File: src/rtl/mem_arbiter.sv
// mem_arbiter
//   Shares one single-port memory between the instruction-fetch port (if_*)
//   and the load/store port (d_*). One access is outstanding at a time; the
//   memory side uses a req/gnt request phase followed by an rvalid response.
//   The data port wins by default, but once it has taken MAX_DATA_RUN grants
//   in a row while a fetch was waiting, the fetch is served next.
//
// Ports
//   clk, reset        clock, asynchronous active-low reset
//   if_req/if_addr    fetch request (held until if_ack)
//   if_rdata/if_ack   fetch result and one-cycle completion pulse
//   if_stall          if_req & ~if_ack (combinational)
//   d_req/d_we/d_addr/d_wdata/d_wstrb  load/store request (held until d_ack)
//   d_rdata/d_ack     load result and one-cycle completion pulse
//   d_stall           d_req & ~d_ack (combinational)
//   mem_req/mem_we/mem_addr/mem_wdata/mem_wstrb  registered memory request
//   mem_gnt           memory accepted the request
//   mem_rvalid/mem_rdata  access complete, read data
module mem_arbiter #(
  parameter int ADDR_WIDTH   = 32,
  parameter int DATA_WIDTH   = 32,
  parameter int MAX_DATA_RUN = 4
) (
  input  logic                    clk,
  input  logic                    reset,
  input  logic                    if_req,
  input  logic [ADDR_WIDTH-1:0]   if_addr,
  output logic [DATA_WIDTH-1:0]   if_rdata,
  output logic                    if_ack,
  output logic                    if_stall,
  input  logic                    d_req,
  input  logic                    d_we,
  input  logic [ADDR_WIDTH-1:0]   d_addr,
  input  logic [DATA_WIDTH-1:0]   d_wdata,
  input  logic [DATA_WIDTH/8-1:0] d_wstrb,
  output logic [DATA_WIDTH-1:0]   d_rdata,
  output logic                    d_ack,
  output logic                    d_stall,
  output logic                    mem_req,
  output logic                    mem_we,
  output logic [ADDR_WIDTH-1:0]   mem_addr,
  output logic [DATA_WIDTH-1:0]   mem_wdata,
  output logic [DATA_WIDTH/8-1:0] mem_wstrb,
  input  logic                    mem_gnt,
  input  logic                    mem_rvalid,
  input  logic [DATA_WIDTH-1:0]   mem_rdata
);

  localparam int STRB_W = DATA_WIDTH / 8;
  localparam logic [3:0] MAX_RUN = 4'(MAX_DATA_RUN);

  typedef enum logic [1:0] {
    S_IDLE = 2'd0,
    S_REQ  = 2'd1,
    S_RESP = 2'd2
  } state_e;

  state_e                  state_q, state_d;
  logic                    src_d_q, src_d_d;      // 1: data port owns the access
  logic [3:0]              run_cnt_q, run_cnt_d;
  logic                    mem_req_q, mem_req_d;
  logic                    mem_we_q, mem_we_d;
  logic [ADDR_WIDTH-1:0]   mem_addr_q, mem_addr_d;
  logic [DATA_WIDTH-1:0]   mem_wdata_q, mem_wdata_d;
  logic [STRB_W-1:0]       mem_wstrb_q, mem_wstrb_d;
  logic                    if_ack_q, if_ack_d;
  logic                    d_ack_q, d_ack_d;
  logic [DATA_WIDTH-1:0]   if_rdata_q, if_rdata_d;
  logic [DATA_WIDTH-1:0]   d_rdata_q, d_rdata_d;

  logic                    if_cand;
  logic                    d_cand;
  logic                    pick_if;

  always_ff @(posedge clk or negedge reset) begin
    if (!reset) begin
      state_q     <= S_IDLE;
      src_d_q     <= 1'b0;
      run_cnt_q   <= '0;
      mem_req_q   <= 1'b0;
      mem_we_q    <= 1'b0;
      mem_addr_q  <= '0;
      mem_wdata_q <= '0;
      mem_wstrb_q <= '0;
      if_ack_q    <= 1'b0;
      d_ack_q     <= 1'b0;
      if_rdata_q  <= '0;
      d_rdata_q   <= '0;
    end else begin
      state_q     <= state_d;
      src_d_q     <= src_d_d;
      run_cnt_q   <= run_cnt_d;
      mem_req_q   <= mem_req_d;
      mem_we_q    <= mem_we_d;
      mem_addr_q  <= mem_addr_d;
      mem_wdata_q <= mem_wdata_d;
      mem_wstrb_q <= mem_wstrb_d;
      if_ack_q    <= if_ack_d;
      d_ack_q     <= d_ack_d;
      if_rdata_q  <= if_rdata_d;
      d_rdata_q   <= d_rdata_d;
    end
  end

  always_comb begin
    state_d     = state_q;
    src_d_d     = src_d_q;
    run_cnt_d   = run_cnt_q;
    mem_req_d   = mem_req_q;
    mem_we_d    = mem_we_q;
    mem_addr_d  = mem_addr_q;
    mem_wdata_d = mem_wdata_q;
    mem_wstrb_d = mem_wstrb_q;
    if_ack_d    = 1'b0;
    d_ack_d     = 1'b0;
    if_rdata_d  = if_rdata_q;
    d_rdata_d   = d_rdata_q;

    // A port's request is still high in its own ack cycle but is already
    // satisfied, so it must not start a second access.
    if_cand = if_req & ~if_ack_q;
    d_cand  = d_req & ~d_ack_q;
    pick_if = if_cand & (~d_cand | (run_cnt_q >= MAX_RUN));

    unique case (state_q)
      S_IDLE: begin
        if (if_cand || d_cand) begin
          state_d   = S_REQ;
          mem_req_d = 1'b1;
          if (pick_if) begin
            src_d_d     = 1'b0;
            mem_we_d    = 1'b0;
            mem_addr_d  = if_addr;
            mem_wdata_d = '0;
            mem_wstrb_d = '0;
            run_cnt_d   = '0;
          end else begin
            src_d_d     = 1'b1;
            mem_we_d    = d_we;
            mem_addr_d  = d_addr;
            mem_wdata_d = d_wdata;
            mem_wstrb_d = d_wstrb;
            // Count only data grants that made a fetch wait.
            if (!if_req) begin
              run_cnt_d = '0;
            end else if (run_cnt_q != 4'hF) begin
              run_cnt_d = run_cnt_q + 4'd1;
            end
          end
        end
      end
      S_REQ: begin
        if (mem_gnt) begin
          state_d   = S_RESP;
          mem_req_d = 1'b0;
        end
      end
      S_RESP: begin
        if (mem_rvalid) begin
          state_d = S_IDLE;
          if (src_d_q) begin
            d_ack_d = 1'b1;
            if (!mem_we_q) begin
              d_rdata_d = mem_rdata;
            end
          end else begin
            if_ack_d   = 1'b1;
            if_rdata_d = mem_rdata;
          end
        end
      end
      default: state_d = S_IDLE;
    endcase
  end

  assign mem_req   = mem_req_q;
  assign mem_we    = mem_we_q;
  assign mem_addr  = mem_addr_q;
  assign mem_wdata = mem_wdata_q;
  assign mem_wstrb = mem_wstrb_q;
  assign if_ack    = if_ack_q;
  assign d_ack     = d_ack_q;
  assign if_rdata  = if_rdata_q;
  assign d_rdata   = d_rdata_q;
  assign if_stall  = if_req & ~if_ack_q;
  assign d_stall   = d_req & ~d_ack_q;

endmodule

File: config.mk
export PLATFORM = ihp-sg13g2
export DESIGN_NAME = mem_arbiter
export DESIGN_NICKNAME = d
export VERILOG_FILES = /design/src/rtl/mem_arbiter.sv
export SDC_FILE = /design/constraint.sdc
export NUM_CORES = 1
export LEC_CHECK = 0
export BUFFER_PORTS_ARGS = -buffer_cell sg13g2_buf_2
export CAP_MARGIN = 20
export CORE_MARGIN = 22
export CORE_UTILIZATION = 45
export CTS_BUF_LIST = sg13g2_buf_4 sg13g2_buf_8
export CTS_CLUSTER_DIAMETER = 60
export CTS_CLUSTER_SIZE = 8
export DETAILED_ROUTE_END_ITERATION = 10
export PLACE_DENSITY = 0.91
export SYNTH_ARGS = -nofsm -noshare
export SYNTH_HDL_FRONTEND = slang
export SYNTH_SLANG_ARGS = --single-unit
File: constraint.sdc
create_clock -name clk -period 0.91 [get_ports clk]
set_input_delay 0 -clock clk [delete_from_list [all_inputs] [get_ports clk]]
set_output_delay 0 -clock clk [all_outputs]
set_load 0.02 [all_outputs]
After elaboration in Yosys (flattened, before gate mapping)
Index checks and enable logic that the tools add are counted.
W data, S select, Z words.
- register bits: 143
- input port bits: 139
- output and inout port bits: 138
- word-level logic and storage cells: 60
- $add $sub $neg: 1
- $lt $le $gt $ge: 1
- eq/ne operators: 7
- muxes and demuxes: 21
- bitwise gates (word level): 9
- reduce and logical (&&, ||, !) cells: 9
- operators with widths (kind ; number):
    $mux W32 ; 2
    $mux W4 ; 4
    $reduce_and A3 Y1 ; 4
    $mux W1 ; 10
    $mux W2 ; 3
    $ne A2 B2 Y1 const B ; 3
    $pmux W2 S3 ; 1
    $not A1 Y1 ; 5
    $add A4 B1 Y4 const B ; 1
    $ge A4 B3 Y1 const B ; 1
    $ne A4 B4 Y1 const B ; 1
    $reduce_and A4 Y1 ; 1
    $and A1 B1 Y1 ; 3
    $ne A3 B1 Y1 const B ; 1
    $eq A2 B1 Y1 const B ; 1
    $eq A2 B2 Y1 const B ; 1
    $logic_not A2 Y1 ; 1
    $pmux W1 S2 ; 1
    $reduce_and A2 Y1 ; 1
    $reduce_bool A2 Y1 ; 1
    $logic_or A1 B1 Y1 ; 1
    $or A1 B1 Y1 ; 1

Depth between registers and ports, before layout
Gate-level depths: netlist of run 1.
- depth in word-level cells: 7
- depth in mapped cells: 8
- mapped depth without buffers: 5

Worst setup path before layout of run 1
Ideal clock, no wire load.
- kind: register -> register
- start point: register d_ack_q, in the netlist d_ack
- end point: register mem_wdata_q[20], in the netlist mem_wdata[20]
- library setup time: 0.126 ns
- arrival time: 0.907 ns
- data required time: 0.784 ns
- setup slack: -0.123 ns
- stages on the path, launching flop included: 9
- path buffers: 3
- clock period less this slack: 1.033 ns
- cells stage by stage: dfrbpq_1 nand2b_2 inv_4 a21o_1 buf_8 nand2_2 buf_8 buf_8 o21ai_1
- cells in the longest elaborated chain, start to end: 6
- elaborated cells between the ends (all ways): 8
- classes of those cells: mux (1); bitwise (5); reduce/logical (2)
- RTL lines (what ; RTL line ; text):
    from (decl) ; 67 ; logic d_ack_q, d_ack_d;
    from (signal assigned) ; 99 ; d_ack_q <= d_ack_d;
    $not A1 Y1 * ; -- ;
    $and A1 B1 Y1 * ; -- ;
    via d_stall ; 38 ; output logic d_stall,
    $not A1 Y1 ; 123 ; pick_if = if_cand & (~d_cand | (run_cnt_q >= MAX_RUN));
    $or A1 B1 Y1 ; 123 ;
    $and A1 B1 Y1 ; 123 ;
    $mux W32 ; 130 ; if (pick_if) begin
    to (signal assigned) ; 96 ; mem_wdata_q <= mem_wdata_d;
    to (decl) ; 64 ; logic [DATA_WIDTH-1:0] mem_wdata_q, mem_wdata_d;
The timed path passes the listed nets; every way through them passes the cells marked *.
A chain may end at the register's enable or synchronous reset.

Final worst setup path of run 1
- start point: register if_ack_q, in the netlist if_ack
- end point: register mem_addr_q[31], in the netlist mem_addr[31]
- cells in the longest elaborated chain, start to end: 4
- elaborated cells between the ends (all ways): 6
- classes of those cells: mux (1); bitwise (3); reduce/logical (2)
- RTL lines (what ; RTL line ; text):
    from (decl) ; 66 ; logic if_ack_q, if_ack_d;
    from (signal assigned) ; 98 ; if_ack_q <= if_ack_d;
    $not A1 Y1 * ; 121 ; if_cand = if_req & ~if_ack_q;
    $and A1 B1 Y1 * ; 121 ;
    $and A1 B1 Y1 or $logic_or A1 B1 Y1 (tied branches) ; 123, 127 ;
    $mux W32 or $reduce_and A2 Y1 (tied branches) ; -- ;
    to (signal assigned) ; 95 ; mem_addr_q <= mem_addr_d;
    to (decl) ; 63 ; logic [ADDR_WIDTH-1:0] mem_addr_q, mem_addr_d;
Every way passes the cells marked *; elsewhere a longest branch is shown, timed or not.

==> results of run 1 <==
[power groups by stage]
stage	registers [mW]	logic [mW]	clock network [mW]
finish	13.7	11.1	6.15
global placement	13.5	7.96	0
detailed placement	13.5	8.22	0
global route	13.9	11.6	6.44
floorplan	14.9	2.80	0
CTS	13.5	10.1	6.04
[registers in the layout, indices dropped and copies added (netlist names)]
name,count
d_rdata,32
mem_wstrb,4
if_rdata,32
state_q,2
d_ack,1
src_d_q,1
if_ack,1
run_cnt_q,4
mem_wdata,32
mem_we,1
mem_req,1
mem_addr,32
[logic make-up (layout without fill, tap and decap cells)]
family          after synthesis  count (layout)  share of synthesized area, %
flops                       143             143                          64.6
mux                          64              64                          10.7
buf+inv                     106             694                          7.42
simple gates                 91              91                          6.71
compound gates              116             116                          10.5
[what timing repair did]
action	CTS	global route
hold buffers	137	0
setup buffers	31	12
cloned	0	0
endpoints found under the setup margin	132	143
endpoints found under the hold margin	142	0
resized for setup	79	61
pin swaps	21	40
[cells in the final DEF (no fill, tap or decap)]
cell type / count
a21o_1: 2
a21o_2: 3
a21oi_1: 12
a21oi_2: 25
a22oi_1: 33
and4_1: 1
buf_1: 61
buf_16: 20
buf_2: 288
buf_4: 5
buf_8: 94
dfrbpq_1: 139
dfrbpq_2: 4
dlygate4sd3_1: 137
inv_1: 86
inv_2: 2
inv_4: 1
mux2_1: 64
nand2_1: 66
nand2_2: 8
nand2b_1: 2
nand2b_2: 2
nand3_1: 3
nand3b_1: 1
nand4_1: 2
nor2_2: 1
nor2b_2: 1
nor3_1: 1
nor3_2: 2
o21ai_1: 41
or2_1: 1
[through the flow]
step | hold WS, ns | cell area [sq um] | cells | power [mW] | setup slack (ns)
6_report | 0.156 | 19200 | 1108 | 31.0 | -0.198
5_1_grt | 0.133 | 19200 | 1108 | 32.0 | -0.247
4_1_cts | 0.123 | 18800 | 1106 | 29.6 | -0.118
3_5_place_dp | 0.172 | 14300 | 875 | 21.8 | -0.158
3_3_place_gp | 0.166 | 14300 | 874 | 21.4 | -0.0803
2_1_floorplan | 0.0810 | 10900 | 520 | 17.7 | -0.0987
[layer usage]
metal   wire, um  track usage (%)  up-vias  part of all wire [%]
Metal1         -                -     3014                     -
Metal2     22500             36.3     3386                    54
Metal3     15200             16.9      482                    37
Metal4      3640             1.75        2                   8.8
Metal5        31                0        -                 0.075
[worst paths after layout]
path                                          startpoint                       end  slack (ns)  cells past startpoint
worst max-delay path                    if_ack$_DFF_PN0_  mem_addr[31]$_DFFE_PN0P_       -0.20                      7
worst min-delay path                          mem_rvalid          if_ack$_DFF_PN0_        0.16                      6
worst max register to register          if_ack$_DFF_PN0_  mem_addr[31]$_DFFE_PN0P_       -0.20                      7
worst min register to register  mem_wdata[8]$_DFFE_PN0P_  mem_wdata[8]$_DFFE_PN0P_        0.28                      2
max in group asynchronous                          reset  if_rdata[13]$_DFFE_PN0P_        0.17                      5
min in group asynchronous                          reset   d_rdata[25]$_DFFE_PN0P_        0.38                      3
[worst max-delay path: cells and delay by family (launching register included)]
family                 cells  cell delay [ns]
and+or+nand+nor            2             0.22
buffers and inverters      3             0.30
AOI/OAI and AO/OA          2             0.27
DFF                        1             0.18
[final cells by class]
type                       instances  area share (%)
timing repair buffer             556            38.2
clock inverter                    15           0.425
inverter                          74            2.15
clock buffer                      49            6.02
sequential                       143            36.5
multi-input combinational        271            16.7
==> flow_summary_export.csv, run 1 <==
group,metric,value,unit
timing,rsz0062_at_grt,"yes",
timing,hold_violations,0,
final_layout,fin_util,81.9,%
timing,fin_crit_sh,122,%
power,pwr_density_cell,1610,nW/um^2
die,io_pins,277,
power,power_switching,8.93,mW
run,max_cap_violations,0,
global_route,grt_pass1_wl,56400,um
die,die_area,39700,sq um
global_route,grt-ovfl-total,0,
clocking,cts_tree,"done",
critical_path,crit_slowest_cell,"dfrbpq_2",
synthesis,synth.most_common_cell,"dfrbpq_1",
critical_path,cp.required,1.07,ns
routing,route.detailed.drc,0,
placement,dp_hpwl,22800,um
run_status,status,"finished with violations",
power,pwr-share-seq,44.3,%
synthesis,synth_area_per_cell,20.8,sq um
synthesis,synth-main-ff-cell,"dfrbpq_1",
critical_path,endpoint_kind,"register",
die,die_h,199,um
clocking,max-clock-path-buffers,3,
synthesis,synthesis.nets,659,
routing,first_pass_iters,5,
synthesis,synth_top_area_share,64.6,%
routing,drt_iter0_drc,618,
clocking,numCtsBuffers,49,
timing,fin_skew,0.00593,ns
timing,finalSetupViolations,140,
clocking,clockRootBuffer,"buf_8",
clocking,insertion_delay,0.30,ns
placement,gp_congestion,0.611,
clocking,cts.sinks,143,
global_route,track_usage,13.1,%
synthesis,synthTopCellsByCount,"143 x dfrbpq_1, 73 x inv_1, 73 x nand2_1",
final_layout,fin_nets,1234,
critical_path,path_class,"register to register",
synthesis,yosysTopAreaCell,"dfrbpq_1",
die,rows,40,
clocking,path_clk_slew,0.03,ns
run_status,violations,"max-fanout violations, negative setup slack",
synthesis,synth_cells,520,
routing,avgRoutedWirePerCell,37.4,um
power,clkPwrFrac,19.9,%
power,vdd_drop_max,20.5,mV
critical_path,slowest_delay,0.18,ns
global_route,grt_max_degree,17,
final_layout,drive_above_1_share,41.2,%
critical_path,critPathMaxFanout,6,
power,p_int,22.0,mW
synthesis,ys_ff_latch,143,
timing,fmax,903,MHz
critical_path,crit_chain,"nand2b_2 > buf_1 > a21o_2 > buf_8 > buf_2 > nand2_1 > a22oi_1",
final_layout,areaGrowthSynthToFinish,77.1,%
synthesis,syn_area,10800,sq um
routing,detail-route-antenna-nets,0,
timing,tns,-13.72,ns
power,power.share.combinational,35.8,%
die,initial_utilization,46.2,%
critical_path,worstSetupStartpointType,"register",
global_route,grt_pass1_vias,6633,
final_layout,regArea,7010,sq um
final_layout,num_antenna_cells,0,
timing,period_needed,1.11,ns
synthesis,synth_cell_type_count,25,
routing,num_vias,6884,
timing,setup_slack,-0.198,ns
die,fp.dieW,199,um
power,p_sw_share,28.8,%
routing,routed_wl,41500,um
synthesis,ys_warn_count,1,
critical_path,arrival,1.27,ns
power,power_leakage,531,nW
clocking,cts.htree.levels,5,
placement,port_buffers,276,
min_path,min_path_type,"primary input to register",
routing,via_per_inst,6.21,
timing,drv_slew,0,
global_route,antenna_found_initial,0,
die,core,23400,sq um
timing,slew_headroom,90.2,%
timing,fanout_violations,1,
synthesis,ys_seq_area_share,64.6,%
final_layout,multi_input_area,3200,sq um
die,n_tap_cell,0,
timing,tightest_slew,0.247,ns
synthesis,synth.area.top_cells,"dfrbpq_1 65%, mux2_1 11%, nand2_1 4.9%, inv_1 3.7%, o21ai_1 3.4%",
final_layout,nFillCells,660,
Note: power is estimated with default switching activity, not from simulation.
==> run 2: changes to the inputs <==
--- a/config.mk
+++ b/config.mk
@@ -14,6 +14,7 @@
 export CTS_CLUSTER_SIZE = 8
 export DETAILED_ROUTE_END_ITERATION = 10
 export PLACE_DENSITY = 0.91
+export RECOVER_POWER = 50
 export SYNTH_ARGS = -nofsm -noshare
 export SYNTH_HDL_FRONTEND = slang
 export SYNTH_SLANG_ARGS = --single-unit
==> constraint.sdc (replaced) <==
create_clock -name clk -period 0.91 [get_ports clk]
set_input_delay 0.091 -clock clk [delete_from_list [all_inputs] [get_ports clk]]
set_output_delay 0.091 -clock clk [all_outputs]
set_load 0.02 [all_outputs]
==> flow_summary_export.csv, run 2 (synthesized netlist as in run 1, its figures left out) <==
group,metric,value,unit
run_status,status,"finished with violations",
run_status,violations,"max-fanout violations, negative setup slack",
timing,finalSetupViolations,206,
final_layout,drive_above_1_share,34.3,%
critical_path,critPathLaunch,"if_ack$_DFF_PN0_",
critical_path,critPathMaxFanout,8,
clocking,cts.sinks,143,
die,initial_utilization,46.2,%
power,pwr-share-seq,46.5,%
global_route,track_usage,12.6,%
timing,tightest_slew,0.268,ns
min_path,min_path_type,"primary input to register",
global_route,grt_max_degree,17,
critical_path,regToRegStartpoint,"if_ack$_DFF_PN0_",
power,p_int,20.8,mW
timing,setup_slack,-0.258,ns
clocking,insertion_delay,0.31,ns
timing,slew_headroom,89.3,%
min_path,hold_path_depth,3,
global_route,antenna_found_initial,0,
timing,rsz0062_at_grt,"yes",
critical_path,cpMostUsedCell,"a21oi_2",
critical_path,arrival,1.32,ns
routing,via_per_inst,6.01,
critical_path,r2r_cells,8,
power,pwr_density_cell,1590,nW/um^2
critical_path,slowest_delay,0.18,ns
timing,fmax,856,MHz
critical_path,endpoint_kind,"register",
routing,avgRoutedWirePerCell,36.0,um
routing,route.detailed.drc,0,
global_route,grt_pass1_vias,6422,
die,die_h,199,um
placement,dp_hpwl,22800,um
final_layout,areaGrowthSynthToFinish,70.0,%
final_layout,fin_util,78.6,%
die,core,23400,sq um
routing,first_pass_iters,5,
timing,hold_violations,0,
critical_path,reg2reg_to,"mem_addr[19]$_DFFE_PN0P_",
run,max_cap_violations,0,
global_route,grt-ovfl-total,0,
placement,gp_congestion,0.610,
power,power_switching,8.58,mW
final_layout,fin_nets,1212,
critical_path,worstSetupStartpointType,"register",
final_layout,final_cell_mix,"214 x buf_2, 139 x dfrbpq_1, 139 x buf_1",
routing,num_vias,6528,
die,io_pins,277,
critical_path,crit_chain,"nand2b_2 > buf_1 > buf_2 > a21oi_2 > buf_8 > buf_16 > a21oi_2 > a22oi_1",
critical_path,cp.required,1.06,ns
power,power_leakage,538,nW
clocking,clockRootBuffer,"buf_8",
power,power.share.combinational,32.6,%
final_layout,layout_commonest_cell,"buf_2",
clocking,cts.htree.levels,5,
clocking,max-clock-path-buffers,3,
power,clkPwrFrac,21.0,%
routing,drt_iter0_drc,471,
timing,tns,-21.49,ns
global_route,grt_pass1_wl,54200,um
critical_path,reg2reg_slack,-0.26,ns
final_layout,num_antenna_cells,0,
power,vdd_drop_max,63.5,mV
critical_path,crit_slowest_cell,"dfrbpq_2",
die,die_area,39700,sq um
routing,routed_wl,39100,um
timing,fanout_violations,1,
power,p_sw_share,29.2,%
critical_path,cp-endpoint,"mem_addr[19]$_DFFE_PN0P_",
timing,drv_slew,0,
clocking,numCtsBuffers,49,
die,fp.dieW,199,um
placement,dp.cells,868,
final_layout,fin_cells,1086,
timing,fin_crit_sh,128,%
clocking,cts_tree,"done",
timing,period_needed,1.17,ns
timing,fin_skew,0.0121,ns
placement,port_buffers,276,
die,rows,40,
critical_path,path_class,"register to register",
clocking,path_clk_slew,0.03,ns
routing,detail-route-antenna-nets,0,
die,n_tap_cell,0,
[run 2: cell count changes in the layout (fill, tap and decap cells not counted), sizes merged]
| cell | previous run | this run |
|---|---|---|
| buf | 468 | 457 |
| dlygate4sd3 | 137 | 126 |
[run 2: how the worst min path moves through the flow]
stage / from / end / slack (ns)
after detailed placement: d_addr[22] / mem_addr[22]$_DFFE_PN0P_ / 0.27
after global routing: if_addr[16] / mem_addr[16]$_DFFE_PN0P_ / 0.01
after floorplan: mem_gnt / state_q[0]$_DFFE_PN0P_ / 0.17
after global placement: d_addr[5] / mem_addr[5]$_DFFE_PN0P_ / 0.26
final: if_addr[3] / mem_addr[3]$_DFFE_PN0P_ / 0.02
after CTS: if_addr[4] / mem_addr[4]$_DFFE_PN0P_ / 0.001
[run 2: power groups by stage]
stage	combinational, mW	sequential, mW	clock (mW)
floorplan	2.80	14.9	0
global placement	7.90	13.5	0
detailed placement	8.19	13.6	0
CTS	9.20	13.5	6.09
global route	10.1	13.8	6.48
finish	9.56	13.6	6.15
[run 2: cell type report]
type	instances	area, sq um
clock buffers	49	1160
clock inverters	15	81.6
fillers	815	5020
inverters	74	412
multi-input cells	271	3240
flip-flops and latches	143	7010
repair buffers	534	6520
[run 2: metal layers]
layer   global-route usage, %  wire length, um
Metal2                   34.6            21700
Metal5                      0               21
Metal4                   1.79             2920
Metal3                   16.3            14500
[run 2: repair_timing]
action,CTS,global route
setup buffers,21,16
endpoints found under the setup margin,135,139
hold buffers,125,1
resized for setup,73,31
pin swaps,53,42
hold endpoints to repair,135,1
cloned,0,0
[run 2: metrics by stage]
| step | power (mW) | hold slack [ns] | setup WS, ns | area, sq um |
|---|---|---|---|---|
| floorplan | 17.7 | 0.172 | -0.0987 | 10900 |
| global placement | 21.4 | 0.261 | -0.0663 | 14300 |
| detailed placement | 21.7 | 0.265 | -0.264 | 14300 |
| CTS | 28.8 | 0.00117 | -0.0891 | 18400 |
| global route | 30.5 | 0.00975 | -0.326 | 18400 |
| finish | 29.4 | 0.0201 | -0.258 | 18400 |
[run 2: worst max-delay path: cells and delay by family (launching register included)]
family / cells / cell delay (ns)
AOI/OAI and AO/OA: 3 / 0.31
and+or+nand+nor: 1 / 0.12
DFF: 1 / 0.18
buffers and inverters: 4 / 0.40
==> run 3: changes to the inputs <==
--- a/config.mk
+++ b/config.mk
@@ -5,15 +5,15 @@
 export SDC_FILE = /design/constraint.sdc
 export NUM_CORES = 1
 export LEC_CHECK = 0
+export ABC_AREA = 1
 export BUFFER_PORTS_ARGS = -buffer_cell sg13g2_buf_2
 export CAP_MARGIN = 20
 export CORE_MARGIN = 22
-export CORE_UTILIZATION = 45
-export CTS_BUF_LIST = sg13g2_buf_4 sg13g2_buf_8
+export CORE_UTILIZATION = 44
 export CTS_CLUSTER_DIAMETER = 60
 export CTS_CLUSTER_SIZE = 8
 export DETAILED_ROUTE_END_ITERATION = 10
-export PLACE_DENSITY = 0.91
+export PLACE_DENSITY = 0.9
 export RECOVER_POWER = 50
 export SYNTH_ARGS = -nofsm -noshare
 export SYNTH_HDL_FRONTEND = slang
==> flow_summary_export.csv, run 3 <==
group,metric,value,unit
timing,setup_slack,-0.243,ns
routing,detail-route-antenna-nets,0,
critical_path,critPathTopFamily,"simple AND/OR/NAND/NOR gates",
die,n_tap_cell,0,
critical_path,endpoint_kind,"register",
clocking,path_clk_slew,0.03,ns
final_layout,drive_above_1_share,50.0,%
clocking,numCtsBuffers,49,
routing,metal3WireLength,16500,um
synthesis,ys_ff_latch,143,
synthesis,synth.area.top_cells,"dfrbpq_1 64%, nand2_1 9.6%, o21ai_1 8.5%, a21oi_1 5.5%, inv_1 4.0%",
critical_path,crit_slowest_cell,"dfrbpq_2",
timing,rsz0062_at_grt,"yes",
power,power_leakage,507,nW
critical_path,crit_chain,"nor2_2 > nor2_2 > nor2_2 > nand2_2 > buf_8 > buf_8 > o21ai_1",
routing,drt_iter0_drc,658,
timing,fanout_violations,1,
timing,finalSetupViolations,177,
synthesis,synthesis.nets,772,
placement,dp.cells,999,
routing,route.metal4.wl,3720,um
final_layout,fin_cells,1223,
global_route,track_usage,13.4,%
synthesis,synth_area_per_cell,17.3,sq um
die,rows,41,
placement,placed_area,14600,sq um
die,core,24400,sq um
synthesis,ys_seq_area_share,64.0,%
clocking,max-clock-path-buffers,3,
critical_path,slowest_delay,0.19,ns
clocking,cts.sinks,143,
routing,num_vias,7464,
critical_path,cpMostUsedCell,"nor2_2",
synthesis,synthTopCellsByCount,"145 x nand2_1, 143 x dfrbpq_1, 103 x o21ai_1",
final_layout,final_area,21000,sq um
timing,fmax,867,MHz
synthesis,synth.most_common_cell,"nand2_1",
clocking,cts.htree.levels,5,
critical_path,critPathBufInv,2,
timing,tightest_slew,0.233,ns
critical_path,arrival,1.36,ns
timing,period_needed,1.15,ns
synthesis,synth_cells,633,
min_path,min_path_type,"primary input to register",
routing,wl_metal2,25100,um
final_layout,num_antenna_cells,0,
synthesis,syn_area,10900,sq um
critical_path,critPathMaxFanout,5,
die,die_h,202,um
global_route,grt_pass1_wl,60600,um
power,finalPower,34.7,mW
timing,hold_violations,0,
global_route,grt_busiest_layer,"Metal2",
clocking,insertion_delay,0.37,ns
placement,port_buffers,276,
synthesis,synth_cell_type_count,22,
synthesis,yosysTopAreaCell,"dfrbpq_1",
die,initial_utilization,44.9,%
global_route,metal4_usage,2.02,%
global_route,antenna_found_initial,0,
final_layout,fin_nets,1349,
routing,first_pass_iters,5,
routing,avgRoutedWirePerCell,37.0,um
run,max_cap_violations,0,
timing,slew_headroom,90.7,%
critical_path,cp.depth,7,
placement,dp_hpwl,24200,um
run_status,status,"finished with violations",
power,vdd_drop_max,19.7,mV
die,io_pins,277,
final_layout,nFillCells,656,
die,die_area,40700,sq um
routing,routed_wl,45300,um
global_route,metal2_usage,37.1,%
routing,route.detailed.drc,0,
timing,drv_slew,0,
critical_path,worstSetupStartpointType,"register",
final_layout,layout_commonest_cell,"buf_2",
run_status,violations,"max-fanout violations, negative setup slack",
critical_path,r2r_cells,7,
die,fp.dieW,202,um
timing,fin_crit_sh,127,%
placement,gp_congestion,0.615,
global_route,metal3_usage,17.1,%
clocking,clockRootBuffer,"buf_8",
final_layout,final_cell_mix,"291 x buf_2, 139 x dfrbpq_1, 136 x dlygate4sd3_1",
power,pwr_density_cell,1650,nW/um^2
routing,via_per_inst,6.10,
global_route,grt_max_degree,17,
synthesis,synth-main-ff-cell,"dfrbpq_1",
min_path,hold_path_depth,4,
global_route,grt_pass1_vias,7122,
timing,fin_skew,0.0112,ns
final_layout,areaGrowthSynthToFinish,91.5,%
clocking,cts_tree,"done",
critical_path,path_class,"register to register",
critical_path,cp.required,1.12,ns
synthesis,ys_warn_count,1,
synthesis,synth_top_area_share,64.0,%
global_route,grt-ovfl-total,0,
[run 3: final cells by class]
cell class	count	area [sq um]	share of cell area, %
repair buffers	563	8060	38.4
flip-flops and latches	143	7010	33.4
multi-input cells	369	3790	18.1
clock buffers	49	1500	7.17
inverters	84	524	2.50
clock inverters	15	81.6	0.389
[run 3: metal layers]
layer | vias up | part of all wire [%]
Metal5 | - | 0
Metal4 | 0 | 8.2
Metal3 | 474 | 36
Metal2 | 3667 | 55
Metal1 | 3323 | -
[run 3: worst paths after layout]
path / from / endpoint / slack [ns]
setup / recovery: d_ack$_DFF_PN0_ / mem_wdata[19]$_DFFE_PN0P_ / -0.24
hold / removal: mem_rvalid / state_q[1]$_DFFE_PN0P_ / 0.09
setup reg to reg: d_ack$_DFF_PN0_ / mem_wdata[19]$_DFFE_PN0P_ / -0.24
hold reg to reg: mem_wdata[18]$_DFFE_PN0P_ / mem_wdata[18]$_DFFE_PN0P_ / 0.29
max in group asynchronous: reset / mem_addr[2]$_DFFE_PN0P_ / -0.08
min in group asynchronous: reset / d_rdata[2]$_DFFE_PN0P_ / 0.41
[run 3: worst reg2reg max path, stage by stage, from the launching register on]
cell and delay [ns]:
dfrbpq_2 0.19, nor2_2 0.10, nor2_2 0.06, nor2_2 0.14, nand2_2 0.12, buf_8 0.13
buf_8 0.09, o21ai_1 0.17
[run 3: stage by stage]
step	hold slack [ns]	utilization (%)	setup TNS, ns	setup slack, ns
final	0.0869	86.0	-17.79	-0.243
after global routing	0.0689	86.0	-29.12	-0.340
after CTS	0.0135	82.4	-5.45	-0.0987
after detailed placement	0.267	60.0	-10.44	-0.168
after global placement	0.266	60.0	-5.72	-0.0897
after floorplan	0.188	-	-3.66	-0.0759
[run 3: logic make-up after synthesis]
group	synth area share [%]
buf+inv	8.12
flops	64.0
compound gates	14.1
simple gates	13.5
xor+xnor	0.265
[run 3: power breakdown]
| part | total [mW] | internal (mW) | switching (mW) |
|---|---|---|---|
| Sequential | 14.1 | 12.6 | 1.47 |
| Combinational | 12.9 | 6.29 | 6.66 |
| Clock | 7.69 | 5.26 | 2.43 |
| Total | 34.7 | 24.1 | 10.6 |
[run 3: repair_timing]
action	in CTS	in global routing
endpoints found under the hold margin	137	0
endpoints found under the setup margin	139	144
hold buffers	136	0
resized for setup	186	111
setup buffers	21	15
pin swaps	17	53
